The PDK used here is ASAP7 with modified .lib files: the timing, capacitance and power values were changed, while the .lef, .gds and wire RC files are unchanged. All results below are for the modified .lib, and differ from what the original PDK gives.

$ cat config.mk
export PLATFORM = asap7
export DESIGN_NAME = muldiv_unit
export DESIGN_NICKNAME = d
export VERILOG_FILES = /design/src/rtl/muldiv_pkg.sv /design/src/rtl/add.sv /design/src/rtl/muldiv_unit.sv
export SDC_FILE = /design/constraint.sdc
export NUM_CORES = 1
export LEC_CHECK = 0
export BC_NLDM_LIB_FILES = /design/modified/asap7sc7p5t_AO_RVT_FF_nldm_211120.lib /design/modified/asap7sc7p5t_INVBUF_RVT_FF_nldm_220122.lib /design/modified/asap7sc7p5t_OA_RVT_FF_nldm_211120.lib /design/modified/asap7sc7p5t_SIMPLE_RVT_FF_nldm_211120.lib /design/modified/asap7sc7p5t_SEQ_RVT_FF_nldm_220123.lib
export BUFFER_PORTS_ARGS = -buffer_cell BUFx2_ASAP7_75t_R
export CAP_MARGIN = 25
export CORE_UTILIZATION = 40
export CORNER = BC
export CTS_CLUSTER_DIAMETER = 5
export DETAILED_ROUTE_END_ITERATION = 10
export GPL_TIMING_DRIVEN = 0
export SLEW_MARGIN = 20
export SYNTH_ARGS = -nofsm -noshare
export SYNTH_HDL_FRONTEND = slang
export SYNTH_HIERARCHICAL = 1
export SYNTH_MINIMUM_KEEP_SIZE = 0
export SYNTH_SLANG_ARGS = --single-unit
$ cat constraint.sdc
# times in ps, capacitances in fF
create_clock -name clk -period 1025 [get_ports clk]
set_input_delay 153.75 -clock clk [delete_from_list [all_inputs] [get_ports clk]]
set_output_delay 153.75 -clock clk [all_outputs]
set_load 1 [all_outputs]
$ cat src/rtl/muldiv_pkg.sv
// Shared encodings and constants for the muldiv_unit multiply/divide datapath.
package muldiv_pkg;

  typedef enum logic [1:0] {
    OP_MUL  = 2'b00,
    OP_DIV  = 2'b01,
    OP_MOD  = 2'b10,
    OP_RSVD = 2'b11
  } op_e;

  typedef enum logic [1:0] {
    ST_IDLE = 2'b00,
    ST_CALC = 2'b01,
    ST_FIX  = 2'b10
  } state_e;

  localparam logic [31:0] DIV0_QUOT = 32'hFFFF_FFFF;

endpackage

$ cat src/rtl/add.sv
// Existing 32-bit adder of the SimpleRISC execute stage.
module add (
  input  logic [31:0] a,
  input  logic [31:0] b,
  input  logic        c_in,
  output logic [31:0] sum,
  output logic        c_out
);

  assign {c_out, sum} = {1'b0, a} + {1'b0, b} + {32'b0, c_in};

endmodule

$ cat src/rtl/muldiv_unit.sv
// Multi-cycle MUL/DIV/MOD unit iterating on the shared adder `add`.
// Optional macro MULDIV_EARLY_EXIT_EN: zero operands bypass CALC, MUL leaves CALC once the multiplier is exhausted.
module muldiv_unit
  import muldiv_pkg::*;
#(
  parameter int WIDTH  = 32,
  parameter int ITER_W = 6
) (
  input  logic             clk,
  input  logic             reset,
  input  logic             start,
  input  logic [1:0]       op,
  input  logic [WIDTH-1:0] a,
  input  logic [WIDTH-1:0] b,
  output logic             busy,
  output logic             done,
  output logic [WIDTH-1:0] result,
  output logic             div_by_zero
);

  state_e            state_r, state_nxt;
  op_e               op_r, op_nxt, start_op_s;
  logic [WIDTH-1:0]  acc_r, acc_nxt;
  logic [WIDTH-1:0]  x_r, x_nxt;
  logic [WIDTH-1:0]  y_r, y_nxt;
  logic [WIDTH-1:0]  result_r, result_nxt;
  logic [ITER_W-1:0] cnt_r, cnt_nxt;
  logic              neg_r, neg_nxt, bneg_r, bneg_nxt, dz_r, dz_nxt;
  logic              busy_r, busy_nxt, done_r, done_nxt, dz_out_r, dz_out_nxt;
  logic [WIDTH-1:0]  add_a_s, add_b_s, add_sum_s, rem_sh_s, fix_src_s;
  logic              add_cin_s, add_cout_s, is_div_s;

  assign start_op_s = (op == OP_DIV || op == OP_MOD) ? op_e'(op) : OP_MUL;
  assign is_div_s   = (op_r != OP_MUL);
  assign rem_sh_s   = {acc_r[WIDTH-2:0], x_r[WIDTH-1]};
  assign fix_src_s  = (op_r == OP_DIV) ? x_r : acc_r;

  add u_add (
    .a     (add_a_s),
    .b     (add_b_s),
    .c_in  (add_cin_s),
    .sum   (add_sum_s),
    .c_out (add_cout_s)
  );

  // Adder operand mux: |a| in IDLE, accumulate/trial-subtract in CALC, negate in FIX
  always_comb begin
    add_a_s   = {WIDTH{1'b0}};
    add_b_s   = {WIDTH{1'b0}};
    add_cin_s = 1'b0;
    case (state_r)
      ST_IDLE: begin
        add_a_s   = a[WIDTH-1] ? ~a : a;
        add_cin_s = a[WIDTH-1];
      end
      ST_CALC: begin
        if (is_div_s) begin
          // Adding raw negative b equals adding ~|b|+1, so the stored divisor never needs negating
          add_a_s   = rem_sh_s;
          add_b_s   = bneg_r ? y_r : ~y_r;
          add_cin_s = ~bneg_r;
        end else begin
          add_a_s   = acc_r;
          add_b_s   = x_r;
          add_cin_s = 1'b0;
        end
      end
      ST_FIX: begin
        add_a_s   = ~fix_src_s;
        add_cin_s = 1'b1;
      end
      default: begin
        add_a_s   = {WIDTH{1'b0}};
      end
    endcase
  end

  // Next-state and datapath update
  always_comb begin
    state_nxt  = state_r;
    op_nxt     = op_r;
    acc_nxt    = acc_r;
    x_nxt      = x_r;
    y_nxt      = y_r;
    cnt_nxt    = cnt_r;
    neg_nxt    = neg_r;
    bneg_nxt   = bneg_r;
    dz_nxt     = dz_r;
    result_nxt = result_r;
    busy_nxt   = busy_r;
    done_nxt   = 1'b0;
    dz_out_nxt = 1'b0;
    case (state_r)
      ST_IDLE: begin
        busy_nxt = 1'b0;
        if (start) begin
          op_nxt    = start_op_s;
          cnt_nxt   = {ITER_W{1'b0}};
          busy_nxt  = 1'b1;
          state_nxt = ST_CALC;
          y_nxt     = b;
          bneg_nxt  = b[WIDTH-1];
          if (start_op_s != OP_MUL) begin
            acc_nxt = {WIDTH{1'b0}};
            x_nxt   = add_sum_s;
            neg_nxt = (start_op_s == OP_DIV) ? (a[WIDTH-1] ^ b[WIDTH-1]) : a[WIDTH-1];
            dz_nxt  = (b == {WIDTH{1'b0}});
            if (b == {WIDTH{1'b0}}) begin
              acc_nxt   = a;
              neg_nxt   = 1'b0;
              state_nxt = ST_FIX;
            end else begin
`ifdef MULDIV_EARLY_EXIT_EN
              if (a == {WIDTH{1'b0}}) begin
                neg_nxt   = 1'b0;
                state_nxt = ST_FIX;
              end else begin
                state_nxt = ST_CALC;
              end
`else
              state_nxt = ST_CALC;
`endif
            end
          end else begin
            acc_nxt = {WIDTH{1'b0}};
            x_nxt   = a;
            neg_nxt = 1'b0;
            dz_nxt  = 1'b0;
`ifdef MULDIV_EARLY_EXIT_EN
            if (a == {WIDTH{1'b0}} || b == {WIDTH{1'b0}}) begin
              state_nxt = ST_FIX;
            end else begin
              state_nxt = ST_CALC;
            end
`else
            state_nxt = ST_CALC;
`endif
          end
        end else begin
          state_nxt = ST_IDLE;
        end
      end
      ST_CALC: begin
        cnt_nxt = cnt_r + {{(ITER_W-1){1'b0}}, 1'b1};
        if (is_div_s) begin
          if (add_cout_s) begin
            acc_nxt = add_sum_s;
            x_nxt   = {x_r[WIDTH-2:0], 1'b1};
          end else begin
            acc_nxt = rem_sh_s;
            x_nxt   = {x_r[WIDTH-2:0], 1'b0};
          end
        end else begin
          acc_nxt = y_r[0] ? add_sum_s : acc_r;
          x_nxt   = {x_r[WIDTH-2:0], 1'b0};
          y_nxt   = {1'b0, y_r[WIDTH-1:1]};
        end
        if (cnt_r == ITER_W'(WIDTH - 1)) begin
          state_nxt = ST_FIX;
        end else begin
`ifdef MULDIV_EARLY_EXIT_EN
          if (!is_div_s && y_r[WIDTH-1:1] == {(WIDTH-1){1'b0}}) begin
            state_nxt = ST_FIX;
          end else begin
            state_nxt = ST_CALC;
          end
`else
          state_nxt = ST_CALC;
`endif
        end
      end
      ST_FIX: begin
        if (dz_r) begin
          result_nxt = (op_r == OP_DIV) ? DIV0_QUOT : acc_r;
        end else begin
          result_nxt = neg_r ? add_sum_s : fix_src_s;
        end
        done_nxt   = 1'b1;
        dz_out_nxt = dz_r;
        busy_nxt   = 1'b0;
        state_nxt  = ST_IDLE;
      end
      default: begin
        busy_nxt  = 1'b0;
        state_nxt = ST_IDLE;
      end
    endcase
  end

  // State and output registers
  always_ff @(posedge clk or posedge reset) begin
    if (reset) begin
      state_r  <= ST_IDLE;
      op_r     <= OP_MUL;
      acc_r    <= {WIDTH{1'b0}};
      x_r      <= {WIDTH{1'b0}};
      y_r      <= {WIDTH{1'b0}};
      cnt_r    <= {ITER_W{1'b0}};
      neg_r    <= 1'b0;
      bneg_r   <= 1'b0;
      dz_r     <= 1'b0;
      result_r <= {WIDTH{1'b0}};
      busy_r   <= 1'b0;
      done_r   <= 1'b0;
      dz_out_r <= 1'b0;
    end else begin
      state_r  <= state_nxt;
      op_r     <= op_nxt;
      acc_r    <= acc_nxt;
      x_r      <= x_nxt;
      y_r      <= y_nxt;
      cnt_r    <= cnt_nxt;
      neg_r    <= neg_nxt;
      bneg_r   <= bneg_nxt;
      dz_r     <= dz_nxt;
      result_r <= result_nxt;
      busy_r   <= busy_nxt;
      done_r   <= done_nxt;
      dz_out_r <= dz_out_nxt;
    end
  end

  assign busy        = busy_r;
  assign done        = done_r;
  assign result      = result_r;
  assign div_by_zero = dz_out_r;

endmodule

$ cat asap7_excerpts/config.mk
# From asap7/config.mk (excerpt)
# A value set with ?= is a default, which the design's own settings replace.
export DONT_USE_CELLS          = *x1p*_ASAP7* *xp*_ASAP7*
export DONT_USE_CELLS          += SDF* ICG*
export IO_PLACER_H             ?= M4
export IO_PLACER_V             ?= M5
export PLACE_DENSITY ?= 0.60
export MIN_ROUTING_LAYER       ?= M2
export MIN_CLK_ROUTING_LAYER   ?= M4
export MAX_ROUTING_LAYER       ?= M7
$ cat asap7_excerpts/tech.lef
# From asap7/lef/asap7_tech_1x_201209.lef (excerpt)
LAYER M2
  TYPE ROUTING ;
  DIRECTION HORIZONTAL ;
  WIDTH 0.018 ;
  PITCH 0.045 0.036 ;
END M2
LAYER M3
  TYPE ROUTING ;
  DIRECTION VERTICAL ;
  PITCH 0.036 ;
  WIDTH 0.018 ;
END M3
LAYER M4
  TYPE ROUTING ;
  DIRECTION HORIZONTAL ;
  PITCH 0.048 ;
  WIDTH 0.024 ;
END M4
LAYER M5
  TYPE ROUTING ;
  DIRECTION VERTICAL ;
  PITCH 0.048 ;
  WIDTH 0.024 ;
END M5
LAYER M6
  TYPE ROUTING ;
  DIRECTION HORIZONTAL ;
  PITCH 0.064 ;
  WIDTH 0.032 ;
END M6
LAYER M7
  TYPE ROUTING ;
  DIRECTION VERTICAL ;
  PITCH 0.064 ;
  WIDTH 0.032 ;
  TYPE ROUTING ;
  DIRECTION VERTICAL ;
END M7
# From asap7/lef/asap7sc7p5t_28_R_1x_220121a.lef (excerpt)
SITE asap7sc7p5t
  CLASS CORE ;
  SIZE 0.054 BY 0.270 ;
END asap7sc7p5t
$ cat asap7_excerpts/setRC.tcl
# From asap7/setRC.tcl (excerpt)
# Resistance in kohm and capacitance in fF, per um of wire. Final timing uses extracted values instead.
set_layer_rc -layer M2 -resistance 4.62311E-02 -capacitance 1.84542E-01
set_layer_rc -layer M3 -resistance 3.63251E-02 -capacitance 1.53955E-01
set_layer_rc -layer M4 -resistance 2.03083E-02 -capacitance 1.89434E-01
set_layer_rc -layer M5 -resistance 1.93005E-02 -capacitance 1.71593E-01
set_layer_rc -layer M6 -resistance 1.18619E-02 -capacitance 1.76146E-01
set_layer_rc -layer M7 -resistance 1.25311E-02 -capacitance 1.47030E-01
set_wire_rc -signal -resistance 3.23151E-02 -capacitance 1.73323E-01
set_wire_rc -clock -resistance 5.13971E-02 -capacitance 1.44549E-01
$ cat asap7_excerpts/modified/cells.lib
/* modified .lib: these are not the original PDK's values */
/* An excerpt, not the whole library; the values are the modified ones that the flow read. It holds,
   for a selection of cell families, the type with the most instances after synthesis (run 1). It
   also covers part of the worst setup path after synthesis (run 1). Some of that path's arcs have
   their delay table, with only the index points near the path's slews and loads. Where several
   tables fit an arc's edges, the slowest sets its delay; tables that set no delay on this path are
   left out. The other tables are samples, cut to their first index points. Units and nominal
   conditions, the same in each file, are given once. Other cells, attributes and tables are
   omitted. */
/* /design/modified/asap7sc7p5t_AO_RVT_FF_nldm_211120.lib (modified) */
library (asap7sc7p5t_AO_RVT_FF_nldm_211120) {
  delay_model : table_lookup;
  capacitive_load_unit (1,ff);
  leakage_power_unit : "1pW";
  time_unit : "1ps";
  voltage_unit : "1V";
  nom_voltage : 0.77;
  lu_table_template (delay_template_7x7_x1) {
    variable_1 : input_net_transition;
    variable_2 : total_output_net_capacitance;
  }
  power_lut_template (power_template_7x7_x1) {
    variable_1 : input_transition_time;
    variable_2 : total_output_net_capacitance;
  }
  cell (AO21x1_ASAP7_75t_R) {
    area : 0.08748;
    leakage_power () {
      value : 139.426;
    }
    pin (Y) {
      direction : output;
      function : "(A1 * A2) + (B)";
      max_capacitance : 46.08;
      timing () {
        related_pin : "A1";
        timing_sense : positive_unate;
        timing_type : combinational;
        cell_fall (delay_template_7x7_x1) {
          index_1 ("10, 20, 40");
          index_2 ("0.72, 1.44, 2.88");
          values ( \
            "20.7895, 23.6706, 28.6707", \
            "24.5862, 27.491, 32.5004", \
            "30.1413, 33.1114, 38.2646" \
          );
        }
      }
      internal_power () {
        related_pin : "B";
        when : "(!A1 * !A2)";
        rise_power (power_template_7x7_x1) {
          index_1 ("5, 10");
          index_2 ("0.72, 1.44");
          values ( \
            "0.140756, 0.147378", \
            "0.133998, 0.139447" \
          );
        }
      }
    }
    pin (A1) {
      direction : input;
      capacitance : 0.682009;
      rise_capacitance : 0.682009;
      fall_capacitance : 0.672757;
    }
    pin (A2) {
      direction : input;
      capacitance : 0.69759;
      rise_capacitance : 0.69759;
      fall_capacitance : 0.697401;
    }
    pin (B) {
      direction : input;
      capacitance : 0.697909;
      rise_capacitance : 0.6895;
      fall_capacitance : 0.697909;
    }
  }
}
/* /design/modified/asap7sc7p5t_INVBUF_RVT_FF_nldm_220122.lib (modified) */
library (asap7sc7p5t_INVBUF_RVT_FF_nldm_211120) {
  lu_table_template (delay_template_7x7_x1) {
    variable_1 : input_net_transition;
    variable_2 : total_output_net_capacitance;
  }
  cell (BUFx2_ASAP7_75t_R) {
    area : 0.0729;
    leakage_power () {
      value : 207.009;
    }
    pin (Y) {
      direction : output;
      function : "A";
      max_capacitance : 92.16;
      timing () {
        related_pin : "A";
        timing_sense : positive_unate;
        timing_type : combinational;
        cell_fall (delay_template_7x7_x1) {
          index_1 ("5, 10, 20");
          index_2 ("2.88, 5.76, 11.52, 23.04, 46.08");
          values ( \
            "10.9238, 13.5947, 18.4541, 27.8752, 46.6241", \
            "12.0716, 14.7219, 19.5798, 29.0114, 47.7539", \
            "14.2656, 16.9178, 21.7462, 31.1725, 49.9275" \
          );
        }
      }
    }
    pin (A) {
      direction : input;
      capacitance : 0.600124;
      rise_capacitance : 0.600124;
      fall_capacitance : 0.599774;
    }
  }
  cell (INVx1_ASAP7_75t_R) {
    area : 0.04374;
    leakage_power () {
      value : 87.7376;
    }
    pin (Y) {
      direction : output;
      function : "!A";
      max_capacitance : 46.08;
      timing () {
        related_pin : "A";
        timing_sense : negative_unate;
        timing_type : combinational;
        cell_fall (delay_template_7x7_x1) {
          index_1 ("10, 20, 40, 80");
          index_2 ("0.72, 1.44, 2.88, 5.76");
          values ( \
            "4.1373, 5.5557, 7.95879, 12.5822", \
            "5.20898, 7.11214, 10.0512, 14.8744", \
            "6.54571, 9.11169, 13.086, 19.0749", \
            "8.12427, 11.5675, 16.8147, 24.9388" \
          );
        }
      }
    }
    pin (A) {
      direction : input;
      capacitance : 0.902505;
      rise_capacitance : 0.902455;
      fall_capacitance : 0.902505;
    }
  }
}
/* /design/modified/asap7sc7p5t_OA_RVT_FF_nldm_211120.lib (modified) */
library (asap7sc7p5t_OA_RVT_FF_nldm_211120) {
  lu_table_template (delay_template_7x7_x1) {
    variable_1 : input_net_transition;
    variable_2 : total_output_net_capacitance;
  }
  cell (OA21x2_ASAP7_75t_R) {
    area : 0.10206;
    leakage_power () {
      value : 184.693;
    }
    pin (Y) {
      direction : output;
      function : "(A1 * B) + (A2 * B)";
      max_capacitance : 92.16;
      timing () {
        related_pin : "A1";
        timing_sense : positive_unate;
        timing_type : combinational;
        cell_fall (delay_template_7x7_x1) {
          index_1 ("10, 20, 40");
          index_2 ("1.44, 2.88");
          values ( \
            "22.9306, 26.0808", \
            "25.7235, 28.8639", \
            "30.1382, 33.3807" \
          );
        }
      }
    }
    pin (A1) {
      direction : input;
      capacitance : 0.711111;
      rise_capacitance : 0.701638;
      fall_capacitance : 0.711111;
    }
    pin (A2) {
      direction : input;
      capacitance : 0.745763;
      rise_capacitance : 0.745763;
      fall_capacitance : 0.745684;
    }
    pin (B) {
      direction : input;
      capacitance : 0.731769;
      rise_capacitance : 0.731769;
      fall_capacitance : 0.72364;
    }
  }
}
/* /design/modified/asap7sc7p5t_SIMPLE_RVT_FF_nldm_211120.lib (modified) */
library (asap7sc7p5t_SIMPLE_RVT_FF_nldm_250407) {
  lu_table_template (delay_template_7x7) {
    variable_1 : input_net_transition;
    variable_2 : total_output_net_capacitance;
  }
  power_lut_template (power_template_7x7) {
    variable_1 : input_transition_time;
    variable_2 : total_output_net_capacitance;
  }
  cell (AND2x2_ASAP7_75t_R) {
    area : 0.08748;
    cell_leakage_power : 247.666;
    leakage_power () {
      value : 247.666;
    }
    pin (Y) {
      direction : output;
      function : "(A * B)";
      max_capacitance : 92.16;
      timing () {
        related_pin : "A";
        timing_sense : positive_unate;
        timing_type : combinational;
        cell_rise (delay_template_7x7) {
          index_1 ("5, 10");
          index_2 ("1.44, 2.88");
          values ( \
            "15.3928, 18.0285", \
            "16.4202, 19.0534" \
          );
        }
      }
    }
    pin (A) {
      direction : input;
      capacitance : 0.599459;
      rise_capacitance : 0.599459;
      fall_capacitance : 0.58749;
    }
    pin (B) {
      direction : input;
      capacitance : 0.611632;
      rise_capacitance : 0.610707;
      fall_capacitance : 0.611632;
    }
  }
  cell (MAJx2_ASAP7_75t_R) {
    area : 0.13122;
    cell_leakage_power : 278.004;
    leakage_power () {
      value : 278.004;
    }
    pin (Y) {
      direction : output;
      function : "(A * B) + (A * C) + (B * C)";
      max_capacitance : 92.16;
      timing () {
        related_pin : "C";
        timing_sense : positive_unate;
        timing_type : combinational;
        when : "(!A * B)";
        cell_fall (delay_template_7x7) {
          index_1 ("10, 20, 40");
          index_2 ("1.44, 2.88");
          values ( \
            "25.4159, 28.5181", \
            "28.3956, 31.4913", \
            "33.2024, 36.3805" \
          );
        }
      }
    }
    pin (A) {
      direction : input;
      capacitance : 0.686493;
      rise_capacitance : 0.686493;
      fall_capacitance : 0.686174;
    }
    pin (B) {
      direction : input;
      capacitance : 1.30073;
      rise_capacitance : 1.28924;
      fall_capacitance : 1.30073;
    }
    pin (C) {
      direction : input;
      capacitance : 1.12014;
      rise_capacitance : 1.11749;
      fall_capacitance : 1.12014;
    }
  }
  cell (NAND2x1_ASAP7_75t_R) {
    area : 0.08748;
    cell_leakage_power : 181.097;
    leakage_power () {
      value : 181.097;
    }
    pin (Y) {
      direction : output;
      function : "(!A) + (!B)";
      max_capacitance : 46.08;
      timing () {
        related_pin : "A";
        timing_sense : negative_unate;
        timing_type : combinational;
        cell_rise (delay_template_7x7) {
          index_1 ("5, 10, 20");
          index_2 ("0.72, 1.44");
          values ( \
            "9.77122, 12.2941", \
            "11.8364, 14.3743", \
            "15.4908, 18.5105" \
          );
        }
      }
    }
    pin (A) {
      direction : input;
      capacitance : 1.46741;
      rise_capacitance : 1.46741;
      fall_capacitance : 1.42162;
    }
    pin (B) {
      direction : input;
      capacitance : 1.46955;
      rise_capacitance : 1.46736;
      fall_capacitance : 1.46955;
    }
  }
  cell (NOR2x1_ASAP7_75t_R) {
    area : 0.08748;
    cell_leakage_power : 102.755;
    leakage_power () {
      value : 102.755;
    }
    pin (Y) {
      direction : output;
      function : "(!A * !B)";
      max_capacitance : 46.08;
      timing () {
        related_pin : "B";
        timing_sense : negative_unate;
        timing_type : combinational;
        cell_rise (delay_template_7x7) {
          index_1 ("10, 20");
          index_2 ("0.72, 1.44");
          values ( \
            "8.30635, 10.656", \
            "10.3042, 13.4498" \
          );
        }
      }
    }
    pin (A) {
      direction : input;
      capacitance : 0.969602;
      rise_capacitance : 0.936948;
      fall_capacitance : 0.969602;
    }
    pin (B) {
      direction : input;
      capacitance : 0.982729;
      rise_capacitance : 0.982729;
      fall_capacitance : 0.980985;
    }
  }
  cell (OR2x2_ASAP7_75t_R) {
    area : 0.08748;
    cell_leakage_power : 129.227;
    leakage_power () {
      value : 129.227;
    }
    pin (Y) {
      direction : output;
      function : "(A) + (B)";
      max_capacitance : 92.16;
      timing () {
        related_pin : "A";
        timing_sense : positive_unate;
        timing_type : combinational;
        cell_rise (delay_template_7x7) {
          index_1 ("5, 10, 20");
          index_2 ("1.44, 2.88, 5.76");
          values ( \
            "17.569, 20.466, 25.5731", \
            "19.4886, 22.3781, 27.4947", \
            "23.1067, 25.9961, 31.0991" \
          );
        }
      }
    }
    pin (A) {
      direction : input;
      capacitance : 0.67746;
      rise_capacitance : 0.662583;
      fall_capacitance : 0.67746;
    }
    pin (B) {
      direction : input;
      capacitance : 0.67501;
      rise_capacitance : 0.67501;
      fall_capacitance : 0.674336;
    }
  }
  cell (TIEHIx1_ASAP7_75t_R) {
    area : 0.04374;
    cell_leakage_power : 1.36646;
    leakage_power () {
      value : 1.36646;
    }
    pin (H) {
      direction : output;
      function : "1";
    }
  }
  cell (XOR2x2_ASAP7_75t_R) {
    area : 0.16038;
    cell_leakage_power : 212.922;
    leakage_power () {
      value : 212.922;
    }
    pin (Y) {
      direction : output;
      function : "(A * !B) + (!A * B)";
      max_capacitance : 92.16;
      timing () {
        related_pin : "A";
        timing_sense : non_unate;
        timing_type : combinational;
        cell_rise (delay_template_7x7) {
          index_1 ("5, 10, 20");
          index_2 ("1.44, 2.88");
          values ( \
            "16.4296, 18.2684", \
            "17.4733, 19.315", \
            "19.2883, 21.1315" \
          );
        }
      }
      internal_power () {
        related_pin : "B";
        rise_power (power_template_7x7) {
          index_1 ("5, 10");
          index_2 ("1.44, 2.88, 5.76");
          values ( \
            "1.07641, 1.08766, 1.1062", \
            "1.06622, 1.07974, 1.09441" \
          );
        }
      }
    }
    pin (A) {
      direction : input;
      capacitance : 1.28462;
      rise_capacitance : 1.18515;
      fall_capacitance : 1.28462;
    }
    pin (B) {
      direction : input;
      capacitance : 1.39544;
      rise_capacitance : 1.39544;
      fall_capacitance : 1.38701;
    }
  }
}
/* /design/modified/asap7sc7p5t_SEQ_RVT_FF_nldm_220123.lib (modified) */
library (asap7sc7p5t_SEQ_RVT_FF_nldm_220123) {
  lu_table_template (delay_template_7x7) {
    variable_1 : input_net_transition;
    variable_2 : total_output_net_capacitance;
  }
  power_lut_template (passive_power_template_7x1) {
    variable_1 : input_transition_time;
  }
  cell (DFFASRHQNx1_ASAP7_75t_R) {
    area : 0.37908;
    leakage_power () {
      value : 257.406;
    }
    pin (QN) {
      direction : output;
      function : "IQN";
      max_capacitance : 46.08;
      timing () {
        related_pin : "CLK";
        timing_sense : non_unate;
        timing_type : rising_edge;
        cell_rise (delay_template_7x7) {
          index_1 ("5, 10, 20");
          index_2 ("0.72, 1.44");
          values ( \
            "33.6189, 36.833", \
            "34.9977, 38.2209", \
            "37.4618, 40.6854" \
          );
        }
      }
    }
    pin (CLK) {
      direction : input;
      capacitance : 0.472963;
      rise_capacitance : 0.472963;
      fall_capacitance : 0.472781;
      internal_power () {
        when : "(!D * !RESETN * !SETN * !QN)";
        rise_power (passive_power_template_7x1) {
          index_1 ("5, 10, 20");
          values ( \
            "0.32781, 0.323067, 0.318473" \
          );
        }
      }
    }
    pin (D) {
      direction : input;
      capacitance : 0.586023;
      rise_capacitance : 0.586023;
      fall_capacitance : 0.58328;
    }
    pin (RESETN) {
      direction : input;
      capacitance : 0.754734;
      rise_capacitance : 0.754734;
      fall_capacitance : 0.752285;
    }
    pin (SETN) {
      direction : input;
      capacitance : 1.09459;
      rise_capacitance : 1.09238;
      fall_capacitance : 1.09459;
    }
    ff (IQN,IQNN) {
      clear : "!SETN";
      clocked_on : "CLK";
      next_state : "!D";
      preset : "!RESETN";
    }
  }
}
(results with the modified .lib)
## Yosys cells after proc, flatten, opt, wreduce, memory -nomap -nowiden

Cells that the tools add are included.

- Register bits: 144
- Bits of input ports: 69
- Output and inout port bits: 35
- Word-level logic and storage cells: 84

- Add/sub/neg operators: 3
- Eq/ne operators: 10
- Muxes and demuxes: 43
- Bitwise logic cells: 5
- Reductions and logical operators: 10

Operator list:

| kind | count |
|---|---|
| $mux W32 | 19 |
| $pmux W32 S2 | 3 |
| $not A32 Y32 | 3 |
| $pmux W32 S3 | 1 |
| $add A32 B32 Y33 | 1 |
| $add A33 B1 Y33 | 1 |
| $logic_not A32 Y1 | 1 |
| $pmux W6 S2 | 1 |
| $mux W1 | 10 |
| $mux W2 | 5 |
| $eq A2 B1 Y1 const B | 4 |
| $add A6 B1 Y6 const B | 1 |
| $eq A6 B5 Y1 const B | 1 |
| $mux W6 | 1 |
| $reduce_and A3 Y1 | 2 |
| $reduce_bool A2 Y1 | 3 |
| $eq A2 B2 Y1 const B | 2 |
| $ne A2 B2 Y1 const B | 2 |
| $pmux W2 S2 | 1 |
| $reduce_and A2 Y1 | 2 |
| $ne A3 B3 Y1 const B | 1 |
| $pmux W1 S3 | 1 |
| $logic_not A2 Y1 | 1 |
| $pmux W1 S2 | 1 |
| other kinds (3) | 3 |

## Depth between registers and ports, before layout

Gate-level depths: netlist (run 1).

- Word-level depth: 9
- Depth in mapped cells: 24

## Hierarchy

The synthesis (run 1) kept the hierarchy.

By module, submodules not included:

| module | instances | cells an instance | area an instance (um^2) | seq. area each (um^2) |
|---|---|---|---|---|
| muldiv_unit | 1 | 1322 | 169.536 | 54.588 |
| add | 1 | 310 | 34.700 | 0.000 |

## Worst setup path after synthesis (run 1)

No wires, ideal clock.

- Kind: input -> register
- From: in a[31]
- To: reg acc_r[10]
- Arrival time: 606.6 ps
- Required time: 1011.5 ps
- Slack: 404.9 ps
- Stages: 21
- Buffers on the path: 4
- Cell sequence: BUFx2 -> BUFx2 -> OA21x2 -> AO21x1 -> FAx1 -> INVx1 -> FAx1 -> INVx1 -> MAJx2 -> OA211x2 -> OA21x2 -> AO221x1 -> AO21x1 -> AO21x1 -> AO21x1 -> BUFx2 -> BUFx2 -> NOR2x1 -> AO21x1 -> AO21x1 -> OA21x2

RTL lines:

| item | line | RTL |
|---|---|---|
| start, declared | muldiv_unit.sv:13 | `input logic [WIDTH-1:0] a,` |
| $pmux W1 S3 | muldiv_unit.sv:51 | `case (state_r)` |
| via add_cin_s | muldiv_unit.sv:31 | `logic add_cin_s, add_cout_s, is_div_s;` |
| $add A33 B1 Y33 | add.sv:10 | `assign {c_out, sum} = {1'b0, a} + {1'b0, b} + {32'b0, c_in};` |
| via add_cout_s | muldiv_unit.sv:31 |  |
| $mux W32 | muldiv_unit.sv:146 | `if (add_cout_s) begin` |
| $mux W32 | muldiv_unit.sv:145 | `if (is_div_s) begin` |
| $pmux W32 S2 | muldiv_unit.sv:93 | `case (state_r)` |
| end signal, assigned | muldiv_unit.sv:195 | `acc_r <= {WIDTH{1'b0}};` |
| end signal, assigned | muldiv_unit.sv:209 | `acc_r <= acc_nxt;` |
| end, declared | muldiv_unit.sv:23 | `logic [WIDTH-1:0] acc_r, acc_nxt;` |

The timed path passes the listed nets, and every way through them passes these cells. The select of a mux whose other input is x is not followed.
A chain may end at the register's enable or synchronous reset.

## Worst setup path after layout (run 1)

- From: in a[31]
- To: reg acc_r[15]

Same word-level chain as after synthesis.

## Use of the excerpt's cells after synthesis (run 1)

Cells by type:

| library cell | count | total area (um^2) |
|---|---|---|
| AO21x1 | 271 | 23.707 |
| DFFASRHQNx1 | 144 | 54.588 |
| NAND2x1 | 140 | 12.247 |
| AND2x2 | 133 | 11.635 |
| BUFx2 | 119 | 8.675 |
| NOR2x1 | 110 | 9.623 |
| OA21x2 | 82 | 8.369 |
| XOR2x2 | 80 | 12.830 |
| INVx1 | 56 | 2.449 |
| MAJx2 | 33 | 4.330 |
| OR2x2 | 18 | 1.575 |
| TIEHIx1 | 1 | 0.044 |
| types not in the excerpt (23) | 445 | 54.165 |
| total | 1632 | 204.237 |

## Slew, load and delay along the worst setup path after synthesis (run 1)

No wires, ideal clock.

- Kind: input -> register
- Input arrival: 153.8 ps

Arcs:

| library cell | pins | edges | input slew (ps) | output load (fF) | arc delay (ps) | output arrival (ps) |
|---|---|---|---|---|---|---|
| BUFx2 | A -> Y | fall -> fall | 0.0 | 10.11 | 16.1 | 169.9 |
| BUFx2 | A -> Y | fall -> fall | 19.4 | 11.73 | 21.8 | 191.7 |
| OA21x2 | A2 -> Y | fall -> fall | 22.2 | 0.70 | 26.1 | 217.8 |
| AO21x1 | B -> Y | fall -> fall | 8.3 | 1.72 | 24.6 | 242.4 |
| FAx1 | CI -> CON | fall -> rise | 16.0 | 0.90 | 21.6 | 264.0 |
| INVx1 | A -> Y | rise -> fall | 34.2 | 2.84 | 12.1 | 276.1 |
| FAx1 | CI -> CON | fall -> rise | 15.0 | 2.30 | 30.4 | 306.5 |
| INVx1 | A -> Y | rise -> fall | 52.1 | 1.12 | 8.6 | 315.1 |
| MAJx2 | C -> Y | fall -> fall | 11.1 | 2.55 | 28.2 | 343.2 |
| OA211x2 | A2 -> Y | fall -> fall | 14.5 | 1.39 | 31.6 | 374.8 |
| OA21x2 | A1 -> Y | fall -> fall | 14.1 | 1.26 | 23.7 | 398.5 |
| AO221x1 | B2 -> Y | fall -> fall | 9.9 | 1.96 | 32.8 | 431.3 |
| AO21x1 | A1 -> Y | fall -> fall | 19.5 | 2.08 | 29.5 | 460.8 |
| AO21x1 | A2 -> Y | fall -> fall | 18.1 | 1.27 | 24.7 | 485.5 |
| AO21x1 | B -> Y | fall -> fall | 13.1 | 0.60 | 21.6 | 507.1 |
| BUFx2 | A -> Y | fall -> fall | 9.8 | 7.52 | 16.2 | 523.3 |
| BUFx2 | A -> Y | fall -> fall | 15.1 | 9.81 | 19.2 | 542.5 |
| NOR2x1 | B -> Y | fall -> rise | 19.0 | 0.69 | 10.0 | 552.5 |
| AO21x1 | B -> Y | rise -> rise | 12.9 | 0.70 | 16.3 | 568.8 |
| AO21x1 | A2 -> Y | rise -> rise | 10.4 | 0.75 | 18.4 | 587.2 |
| OA21x2 | A2 -> Y | rise -> rise | 10.7 | 0.59 | 19.4 | 606.6 |

- Arrival time: 606.6 ps
- Required time: 1011.5 ps
- Slack: 404.9 ps

(results with the modified .lib)
==> results of run 1 <==
==> worst paths after layout <==
kind	to	cells after the start
worst max register to register	acc_r[15]	23
worst max-delay path	acc_r[15]	21
worst min-delay path	y_r[22]	1
min in group asynchronous	y_r[6]	2
worst min register to register	y_r[22]	1
max in group asynchronous	result[20]	4
==> area by class of cell <==
cell class                      count  area (sq um)
Tap cell                          166          4.84
Clock inverter                      9         0.656
Tie cell                          144          6.30
Inverter                           58          2.60
Timing Repair Buffer              103          8.00
Sequential cell                   144          54.6
Multi-Input combinational cell   1270           135
Buffer                            159          12.2
Clock buffer                       23          7.46
Fill cell                        2741           273
==> layer usage <==
metal	track usage [%]	wire [um]	vias to the layer above	share of wire [%]
M2	29.3	2410	9636	39
M1	-	-	6098	-
M5	2.62	125	2	2.0
M6	0	0	0	0
M7	0	0	-	0
M4	3.43	658	111	11
M3	24.0	2960	1221	48
==> cells in the final DEF (no fill, tap or decap), types with 33 or more instances in the layout <==
cell,count
INVx1_ASAP7_75t_R,55
BUFx2_ASAP7_75t_R,220
AND3x1_ASAP7_75t_R,59
OAI22x1_ASAP7_75t_R,64
OA211x2_ASAP7_75t_R,42
TIEHIx1_ASAP7_75t_R,144
AO21x1_ASAP7_75t_R,271
DFFASRHQNx1_ASAP7_75t_R,144
AND2x2_ASAP7_75t_R,133
AO221x1_ASAP7_75t_R,44
OA21x2_ASAP7_75t_R,82
NAND2x1_ASAP7_75t_R,140
XOR2x2_ASAP7_75t_R,80
BUFx3_ASAP7_75t_R,39
XNOR2x2_ASAP7_75t_R,47
NOR2x1_ASAP7_75t_R,110
AO32x1_ASAP7_75t_R,33
AOI21x1_ASAP7_75t_R,69
MAJx2_ASAP7_75t_R,33
==> through the flow <==
stage	instances	util, %	setup slack, ps
after floorplan	1775	-	405
after global placement	2042	44.1	342
after detailed placement	2044	44.3	341
after CTS	2076	45.9	384
after global routing	2076	45.9	360
final	2076	45.9	371
==> state kept, by name, summed over array words and instances, names as in the netlist <==
register / flops
bneg_r: 1
div_by_zero: 1
done: 1
acc_r: 32
busy: 1
cnt_r: 6
result: 32
y_r: 32
op_r: 2
dz_r: 1
x_r: 32
state_r: 2
neg_r: 1
==> kinds of logic (layout without fill, tap and decap cells) <==
group | count (synthesis) | after routing
compound gates | 617 | 617
simple gates | 491 | 491
buf+inv | 217 | 352
flops | 144 | 144
xor+xnor | 127 | 127
fa+ha+maj | 35 | 35
other cells | 1 | 144
==> results.txt, run 1 <==
----------------------------------------------------
[Logic synthesis]
  Area of the mapped netlist ... 204 sq um
  Xor and xnor area share after synthesis ... 9.97%
  Number of distinct standard cells referenced by the synthesized netlist ... 35
  Proportion of synthesized chip area in sequential cells ... 26.7%
  Area share of the largest cell type after synthesis ... 26.7%
  Number of synthesized register bits ... 144
  Most used flip-flop cell after synthesis ... DFFASRHQNx1_ASAP7_75t_R
  Count of yosys warnings during synthesis ... 33
  Cell types occupying the most area after synthesis ... DFFASRHQNx1_ASAP7_75t_R (27%), AO21x1_ASAP7_75t_R (12%), XOR2x2_ASAP7_75t_R (6.3%)
  Adder-cell share of the synthesized area ... 2.32%
  Most frequent cell after synthesis ... AO21x1_ASAP7_75t_R
  Main combinational cell family by area after synthesis ... compound AO/OA/AOI/OAI gates
  Post-Synthesis Mean Instance Area ... 0.125 sq um
  Post-synth top cells ... AO21x1_ASAP7_75t_R (271), DFFASRHQNx1_ASAP7_75t_R (144), NAND2x1_ASAP7_75t_R (140)
  Mapped Cells ... 1632
  Cell type with the highest aggregate area in the netlist ... DFFASRHQNx1_ASAP7_75t_R
  Synthesized-area fraction occupied by ao, oa, aoi and oai cells ... 32.4%
  Proportion of synthesized flip-flops having asynchronous set or reset ... 100%
  Simple-gate portion of the synthesized area ... 21.4%

[Timing]
  Fin. Hold Viols ... 0
  Worst clock skew ... 6.35 ps
  Transition time of the tightest slew-check pin ... 117 ps
  Worst slew slack as a fraction of its limit ... 63.3%
  Fmax ... 1530 MHz
  RSZ-0062 raised after global routing ... no
  Period utilisation layout ... 63.8%
  Setup TNS ... 0 ps
  Hold_ws ... 45.3 ps
  Final min period ... 654 ps
  Max-slew violation count ... 0
  Final setup violation count ... 0

[Placed design]
  Detailed placement HPWL ... 4760 um
  RePlAce Congestion ... 0.634
  Placed standard-cell area ... 223 sq um
  Number of buffers added on ports ... 101

[Clocking]
  Maximum level of the CTS H-tree ... 4
  Postcts setup bufs ... 0
  Number of clock buffers inserted by TritonCTS ... 17
  TritonCTS clock tree ... done
  Clock slew at reported path FFs ... 7 ps
  Clock tree buffer depth ... 2
  CTS Hold Bufs ... 0
  Clock Sinks ... 144
  Clock latency on the worst-skew pair ... 45 ps
  Resized cells post-CTS ... 0
  Clock root buffer ... BUFx8_ASAP7_75t_R

[Drt]
  DRT iter0 DRCs ... 506
  Detailed Routing Iterations Pass 1 ... 4
  Total length of routed wires ... 6160 um
  DR vias ... 17100
  # DRC ... 0
  DR WL/cell ... 2.97 um
  Final antenna-violating net count ... 0
  Post-detailed-route via-to-cell ratio ... 8.22

[Floorplanning]
  Boundary pin count ... 104
  Die width ... 24.6 um
  Initial standard-cell utilization of the core ... 40.5%
  Site Rows ... 83
  Die outline height ... 24.6 um
  Full die area ... 605 sq um
  Core box area ... 505 sq um

[Setup path]
  Start-to-end type of the worst setup path ... input pin to register
  Crit Path Max Fanout ... 10
  Crit path from ... a[31]
  Nature of the critical path startpoint ... input pin
  Worst endpoint data arrival time ... 681 ps
  CP max stage delay ... 39 ps
  Top cell by count, worst path ... AO21x1_ASAP7_75t_R
  Cell family with most CP delay ... compound AO/OA/AOI/OAI gates
  Slowest CP cell ... AO221x1_ASAP7_75t_R
  Flop-to-flop setup slack ... 374 ps
  Cells traversed along the worst timing path ... BUFx2, BUFx2, OA21x2, AO21x1, FAx1, INVx1, FAx1, INVx1, MAJx2, OA211x2, OA21x2, AO221x1, AO21x1, AO21x1, AO21x1, BUFx2, BUFx2, NOR2x1, AO21x1, AO21x1, OA21x2
  Worst Path Required ... 1052 ps
  Total buffers and inverters traversed by the critical path ... 6
  Worst setup EP type ... register
  Reg-to-reg critical path startpoint ... op_r[1]

[Run status]
  Outcome ... completed

[Global routing]
  Largest net degree at the start of global routing ... 55
  First-pass GRT wire length ... 8970 um
  Overall Global Routing Usage ... 12.2%
  Number of global-route vias before repair ... 15000
  Total congestion overflow after global routing ... 0

[Job]
  Max Cap Violations ... 0

[Hold path]
  Startpoint of the most critical hold path ... y_r[22]
  Type of the worst min-delay path ... register to register

[Layout]
  Post-route cell area ... 231 sq um
  Antenna cell count ... 0
  Proportion of layout cells with a drive suffix above 1 ... 38.5%
  P&R area growth vs syn ... 13.3%
  Net count reported at finish ... 1968

----------------------------------------------------
Power of run 1 is left out: the tool's default activity adds up to more than one toggle a clock period on the data nets, which glitch-free logic cannot reach.
==> inputs of run 2 (changes only) <==
- ABC_AREA: default -> 1
- clock period: 1025 -> 560 ps (I/O delays scaled with it)
(results with the modified .lib)
==> run 2 against run 1 <==
  * Synthesized cell count up 17%
  * Clock-buffer cell count down 3
  * Critical path depth up 5
  * Worst setup slack worse by 350 ps
  * Die area up 6.8%
  * Worst hold slack worse by 3.1 ps
  * Clock skew up 0.26 ps
  * Sequential share of layout area down 1.4 points
  * Critical endpoint is now acc_r[3]
==> results.txt, run 2 <==
----------------------------------------------------
[Run status]
  Outcome ... completed

[Placed design]
  Number of buffers added on ports ... 102 (+0.99%)
  Placed standard-cell area ... 239 sq um (+6.9%)
  Post-placement worst setup slack ... 20.1 ps (-321 ps)
  Number of placed instances with taps included ... 2324 (+14%)
  Detailed placement HPWL ... 4860 um (+2.1%)
  RePlAce Congestion ... 0.603 (-5.0%)

[Clocking]
  Clock root buffer ... BUFx8_ASAP7_75t_R
  Clock latency on the worst-skew pair ... 47 ps (about the same)
  TritonCTS clock tree ... done
  Clock slew at reported path FFs ... 7 ps (about the same)
  Maximum level of the CTS H-tree ... 4 (unchanged)
  Resized cells post-CTS ... 0 (unchanged)
  Number of clock buffers inserted by TritonCTS ... 17 (unchanged)
  Clock tree buffer depth ... 2 (unchanged)
  Clock Sinks ... 144 (unchanged)

[Setup path]
  Crit path from ... op_r[0]
  Reg-to-reg critical path startpoint ... op_r[0]
  Worst endpoint data arrival time ... 569 ps (-112 ps)
  Critical path depth ... 26 (+24%)
  Cell family with most CP delay ... simple AND/OR/NAND/NOR gates
  Start-to-end type of the worst setup path ... register to register
  CP max stage delay ... 47 ps (+8 ps)
  Worst setup EP type ... register
  Worst Path Required ... 588 ps (-464 ps)
  Slowest CP cell ... DFFASRHQNx1_ASAP7_75t_R
  Flop-to-flop setup slack ... 19 ps (-355 ps)
  Nature of the critical path startpoint ... register
  Last element of the critical path ... acc_r[3]
  Reg-to-Reg End ... acc_r[3]
  Top cell by count, worst path ... NOR2x2_ASAP7_75t_R
  Crit Path Max Fanout ... 10 (unchanged)
  Worst R2R Path Depth ... 26 (+13%)
  Total buffers and inverters traversed by the critical path ... 8 (+2)

[Layout]
  Post-route cell area ... 246 sq um (+6.4%)
  Highest-count cells in the layout ignoring fill and taps ... NOR2x1_ASAP7_75t_R (346), INVx1_ASAP7_75t_R (269), BUFx2_ASAP7_75t_R (208)
  Most common library cell in the layout ignoring fill and taps ... NOR2x1_ASAP7_75t_R
  P&R area growth vs syn ... 12.3%
  Total area of multi-input combinational cells ... 144 sq um (+6.5%)
  Layout filler cell count ... 2971 (+8.4%)
  Footprint of the flip-flops and latches ... 54.6 sq um (unchanged)
  Proportion of layout cells with a drive suffix above 1 ... 30.3% (-8.2 points)
  Net count reported at finish ... 2243 (+14%)
  Antenna cell count ... 0 (unchanged)
  Layout Cells excl Fill ... 2357 (+14%)

[Global routing]
  Total congestion overflow after global routing ... 0 (unchanged)
  First-pass GRT wire length ... 9130 um (+1.8%)
  Overall Global Routing Usage ... 11.7% (-0.49 points)
  Largest net degree at the start of global routing ... 64 (+16%)
  Number of global-route vias before repair ... 16000 (+6.5%)

[Timing]
  Worst clock skew ... 6.61 ps (+0.260 ps)
  Fin. Hold Viols ... 0 (unchanged)
  Fmax ... 1850 MHz
  Final setup violation count ... 0 (unchanged)
  Period utilisation layout ... 96.6%
  Setup TNS ... 0 ps (unchanged)
  RSZ-0062 raised after global routing ... no
  Transition time of the tightest slew-check pin ... 132 ps (+14.5 ps)
  Post-layout worst setup margin ... 19.0 ps (-352 ps)
  Max-slew violation count ... 0 (unchanged)
  Worst slew slack as a fraction of its limit ... 58.7% (-4.5 points)
  Final min period ... 541 ps

[Logic synthesis]
  Area share of the largest cell type after synthesis ... 24.9% (-1.8 points)
  Proportion of synthesized chip area in sequential cells ... 24.9% (-1.8 points)
  Most used flip-flop cell after synthesis ... DFFASRHQNx1_ASAP7_75t_R
  Cell type with the highest aggregate area in the netlist ... DFFASRHQNx1_ASAP7_75t_R
  Mapped Cells ... 1905 (+17%)
  Most frequent cell after synthesis ... NOR2x1_ASAP7_75t_R
  Count of yosys warnings during synthesis ... 33 (unchanged)
  Area of the mapped netlist ... 219 sq um (+7.4%)
  Cell types occupying the most area after synthesis ... DFFASRHQNx1_ASAP7_75t_R (25%), NOR2x1_ASAP7_75t_R (14%), OA21x2_ASAP7_75t_R (8.2%)
  Number of synthesized register bits ... 144 (unchanged)
  Post-Synthesis Mean Instance Area ... 0.115 sq um (-8.0%)
  Number of distinct standard cells referenced by the synthesized netlist ... 33 (-5.7%)
  Post-synth top cells ... NOR2x1_ASAP7_75t_R (346), INVx1_ASAP7_75t_R (270), AO21x1_ASAP7_75t_R (203)
  Proportion of synthesized flip-flops having asynchronous set or reset ... 100% (unchanged)

[Drt]
  Detailed Routing Iterations Pass 1 ... 4 (unchanged)
  Post-detailed-route via-to-cell ratio ... 7.48 (-9.0%)
  DRT iter0 DRCs ... 228 (-55%)
  DR WL/cell ... 2.64 um (-11%)
  # DRC ... 0 (unchanged)
  Total length of routed wires ... 6230 um (+1.1%)
  DR vias ... 17600 (+3.3%)
  Final antenna-violating net count ... 0 (unchanged)

[Floorplanning]
  Boundary pin count ... 104 (unchanged)
  Die outline height ... 25.4 um (+3.3%)
  Core box area ... 543 sq um (+7.6%)
  Site Rows ... 86 (+3.6%)
  Initial standard-cell utilization of the core ... 40.4% (-0.073 points)
  Die width ... 25.4 um (+3.3%)
  Full die area ... 646 sq um (+6.8%)

[Job]
  Max Cap Violations ... 0 (unchanged)

[Hold path]
  Type of the worst min-delay path ... input pin to asynchronous set/reset pin

----------------------------------------------------
## run 2: changes by cell type after synthesis, moves of 42 or more
| cell | delta |
|---|---|
| NOR2x1_ASAP7_75t_R | +236 |
| AND2x2_ASAP7_75t_R | -72 |
| AO221x1_ASAP7_75t_R | -44 |
| INVx1_ASAP7_75t_R | +214 |
| OA21x2_ASAP7_75t_R | +95 |
| OA211x2_ASAP7_75t_R | -42 |
| XOR2x2_ASAP7_75t_R | -53 |
| OAI21x1_ASAP7_75t_R | +98 |
| OAI22x1_ASAP7_75t_R | -63 |
| AO21x1_ASAP7_75t_R | -68 |
## run 2: worst register-to-register path, stage by stage, from the launching register on
cell and delay (ps):
DFFASRHQNx1_ASAP7_75t_R 47, NOR2x2_ASAP7_75t_R 32, BUFx2_ASAP7_75t_R 31, NOR2x1_ASAP7_75t_R 26
AO21x1_ASAP7_75t_R 27, AOI211x1_ASAP7_75t_R 26, INVx1_ASAP7_75t_R 12, FAx1_ASAP7_75t_R 19
BUFx3_ASAP7_75t_R 14, INVx2_ASAP7_75t_R 6, FAx1_ASAP7_75t_R 25, INVx1_ASAP7_75t_R 12
AND3x1_ASAP7_75t_R 24, NOR2x2_ASAP7_75t_R 13, NOR2x2_ASAP7_75t_R 11, NOR2x2_ASAP7_75t_R 12
INVx2_ASAP7_75t_R 9, AOI21x1_ASAP7_75t_R 20, NOR2x1_ASAP7_75t_R 13, NOR2x1_ASAP7_75t_R 11
INVx1_ASAP7_75t_R 12, NOR2x2_ASAP7_75t_R 26, BUFx2_ASAP7_75t_R 26, AO21x1_ASAP7_75t_R 32
OAI21x1_ASAP7_75t_R 15, AOI21x1_ASAP7_75t_R 13, NOR2x1_ASAP7_75t_R 10
## run 2: timing repair
item,4_1_cts,5_1_grt
setup endpoints to repair,0,32
setup buffers,0,1
hold buffers,0,0
## run 2: layout make-up
cell class	count	share of cell area, %
flip-flops and latches	144	22.2
well taps	172	2.04
repair buffers	105	3.32
clock buffers	20	2.61
tie cells	144	2.56
clock inverters	12	0.403
multi-input cells	1366	58.3
plain buffers	117	3.62
inverters	277	4.97
## run 2: worst min path at each step
stage	cells past startpoint	slack (ps)	start	endpoint
floorplan	1	42	x_r[0]	x_r[0]
global placement	1	44	x_r[0]	x_r[0]
detailed placement	1	44	x_r[0]	x_r[0]
CTS	2	41	reset	y_r[6]
global route	2	41	reset	y_r[7]
finish	2	42	reset	y_r[6]
## run 2: cell families (layout without fill, tap and decap cells)
| family | Yosys count | in the layout | synth area share, % |
|---|---|---|---|
| buffers and inverters | 394 | 531 | 9.64 |
| xor gates and xnor gates | 94 | 94 | 6.89 |
| adders and majority gates | 7 | 7 | 0.485 |
| and+or+nand+nor | 587 | 587 | 24.4 |
| other | 1 | 144 | 0.0199 |
| DFF | 144 | 144 | 24.9 |
| AOI/OAI and AO/OA | 678 | 678 | 33.7 |
## run 2: metrics by stage
step	utilization, %	hold WS [ps]
global placement	43.8	43.7
global route	45.3	40.7
finish	45.3	42.2
CTS	45.3	41.0
detailed placement	44.0	44.1
floorplan	-	41.9
## run 2: routing by layer
metal | up-vias | track usage [%] | wire length, um
M7 | - | 0 | 0
M6 | 0 | 0 | 0
M5 | 2 | 2.47 | 130
M4 | 108 | 3.01 | 606
M3 | 1141 | 23.7 | 3020
M2 | 9842 | 27.6 | 2470
M1 | 6545 | - | -
Power of run 2 is left out for the same reason.
==> inputs of run 3 (changes only) <==
- CORE_UTILIZATION: 40 -> 57
- PLACE_DENSITY_LB_ADDON: default -> 0.2
(results with the modified .lib)
==> run 3 against run 2 <==
  * Critical path depth down 1
  * Final cell count down 1.2%
  * Worst hold slack better by 1.4 ps
  * Clock skew down 2.2 ps
  * Maximum frequency up 0.65%
  * Via count down 0.41%
  * Sequential share of layout area up 0.19 points
  * Largest cell class unchanged
  * First-iteration DRC count up 38%
  * Clock-buffer cell count up 3
  * Register-to-register slack better by 3 ps
  * Critical endpoint is now acc_r[5]
==> results.txt, run 3 (synthesized netlist as in run 2, its figures left out) <==
----------------------------------------------------
[Layout]
  Most common library cell in the layout ignoring fill and taps ... NOR2x1_ASAP7_75t_R
  Proportion of layout cells with a drive suffix above 1 ... 30.2% (-0.032 points)
  Antenna cell count ... 0 (unchanged)
  Highest-count cells in the layout ignoring fill and taps ... NOR2x1_ASAP7_75t_R (346), INVx1_ASAP7_75t_R (269), BUFx2_ASAP7_75t_R (208)
  P&R area growth vs syn ... 11.3%
  Net count reported at finish ... 2244 (+0.045%)

[Global routing]
  Total congestion overflow after global routing ... 0 (unchanged)
  Overall Global Routing Usage ... 14.9% (+3.2 points)
  Number of global-route vias before repair ... 15800 (-1.5%)
  First-pass GRT wire length ... 8530 um (-6.6%)
  Largest net degree at the start of global routing ... 63 (-1.6%)

[Hold path]
  Type of the worst min-delay path ... input pin to asynchronous set/reset pin

[Drt]
  Post-detailed-route via-to-cell ratio ... 7.55 (+0.83%)
  Detailed Routing Iterations Pass 1 ... 4 (unchanged)
  Final antenna-violating net count ... 0 (unchanged)
  DR vias ... 17600 (-0.41%)
  Total length of routed wires ... 5690 um (-8.6%)
  DR WL/cell ... 2.45 um (-7.4%)
  DRT iter0 DRCs ... 314 (+38%)
  # DRC ... 0 (unchanged)

[Setup path]
  Reg-to-reg critical path startpoint ... op_r[0]
  Total buffers and inverters traversed by the critical path ... 7 (-1)
  Nature of the critical path startpoint ... register
  Start-to-end type of the worst setup path ... register to register
  Worst endpoint data arrival time ... 568 ps (about the same)
  Cell family with most CP delay ... simple AND/OR/NAND/NOR gates
  Top cell by count, worst path ... NOR2x2_ASAP7_75t_R
  Crit Path Max Fanout ... 10 (unchanged)
  CP max stage delay ... 47 ps (about the same)
  Worst Path Required ... 591 ps (+3 ps)
  Slowest CP cell ... DFFASRHQNx1_ASAP7_75t_R
  Crit path from ... op_r[0]
  Worst setup EP type ... register

[Clocking]
  TritonCTS clock tree ... done
  Maximum level of the CTS H-tree ... 4 (unchanged)
  Clock slew at reported path FFs ... 9 ps (about the same)
  Clock latency on the worst-skew pair ... 46 ps (about the same)
  Clock Sinks ... 144 (unchanged)
  Resized cells post-CTS ... 0 (unchanged)
  Clock root buffer ... BUFx4_ASAP7_75t_R
  Clock tree buffer depth ... 2 (unchanged)
  Number of clock buffers inserted by TritonCTS ... 17 (unchanged)

[Timing]
  Max-slew violation count ... 0 (unchanged)
  Final min period ... 537 ps (-3.47 ps)
  Worst slew slack as a fraction of its limit ... 62.7% (+4.0 points)
  Transition time of the tightest slew-check pin ... 119 ps (-12.8 ps)
  Period utilisation layout ... 96.0% (-0.62 points)
  Worst clock skew ... 4.39 ps (-2.21 ps)
  Final setup violation count ... 0 (unchanged)
  RSZ-0062 raised after global routing ... no
  Fin. Hold Viols ... 0 (unchanged)
  Fmax ... 1860 MHz (+0.65%)
  Setup TNS ... 0 ps (unchanged)

[Floorplanning]
  Site Rows ... 72 (-16%)
  Initial standard-cell utilization of the core ... 57.7% (+17 points)
  Die outline height ... 21.6 um (-15%)
  Core box area ... 380 sq um (-30%)
  Die width ... 21.6 um (-15%)
  Full die area ... 467 sq um (-28%)
  Boundary pin count ... 104 (unchanged)

[Placed design]
  Number of buffers added on ports ... 102 (unchanged)
  Detailed placement HPWL ... 4470 um (-8.0%)
  RePlAce Congestion ... 0.637 (+5.7%)

[Job]
  Max Cap Violations ... 0 (unchanged)

[Run status]
  Outcome ... completed

----------------------------------------------------
## run 3: cell count changes in the layout (fill, tap and decap cells not counted), sizes merged
| cell | previous run | this run |
|---|---|---|
| INV | 289 | 284 |
| BUF | 242 | 246 |
## run 3: layout make-up
| cell class | count | area (sq um) |
|---|---|---|
| Fill cell | 2220 | 136 |
| Clock inverter | 7 | 0.481 |
| Inverter | 277 | 12.2 |
| Tap cell | 144 | 4.20 |
| Multi-Input combinational cell | 1366 | 144 |
| Timing Repair Buffer | 106 | 8.25 |
| Buffer | 117 | 8.92 |
| Tie cell | 144 | 6.30 |
| Clock buffer | 23 | 5.53 |
| Sequential cell | 144 | 54.6 |
## run 3: metal layers
metal  part of all wire, %  vias up  wire (um)  GRT usage, %
M1                       -     6547          -             -
M2                      35     9571       2000          34.7
M3                      50     1323       2830          31.0
M4                      13      120        757          4.00
M5                     1.9        4        110          2.57
M6                   0.018        0          1             0
M7                       0        -          0             0
## run 3: repair_timing
| action | in CTS | in global routing |
|---|---|---|
| hold buffers | 0 | 0 |
| setup endpoints to repair | 0 | 22 |
| hold endpoints to repair | 0 | 0 |
| setup buffers | 0 | 2 |
## run 3: stage by stage
stage,hold slack (ps),cells,instance area [sq um],utilization [%],setup slack [ps]
CTS,43.2,2326,244,64.2,21.0
global placement,44.2,2294,237,62.4,25.8
detailed placement,45.9,2296,238,62.6,24.7
global route,43.4,2328,244,64.2,8.29
finish,43.6,2328,244,64.2,22.5
floorplan,41.9,2048,226,-,103
## run 3: path summary, 6_finish.rpt
kind                                  end  slack (ps)  depth (start not counted)
worst max-delay path             acc_r[5]          23                         25
worst min-delay path                 busy          44                          2
worst max register to register   acc_r[5]          23                         25
worst min register to register     x_r[0]          47                          1
max in group asynchronous       acc_r[17]         451                          3
min in group clk                   x_r[0]          47                          1
Power of run 3 is left out for the same reason.
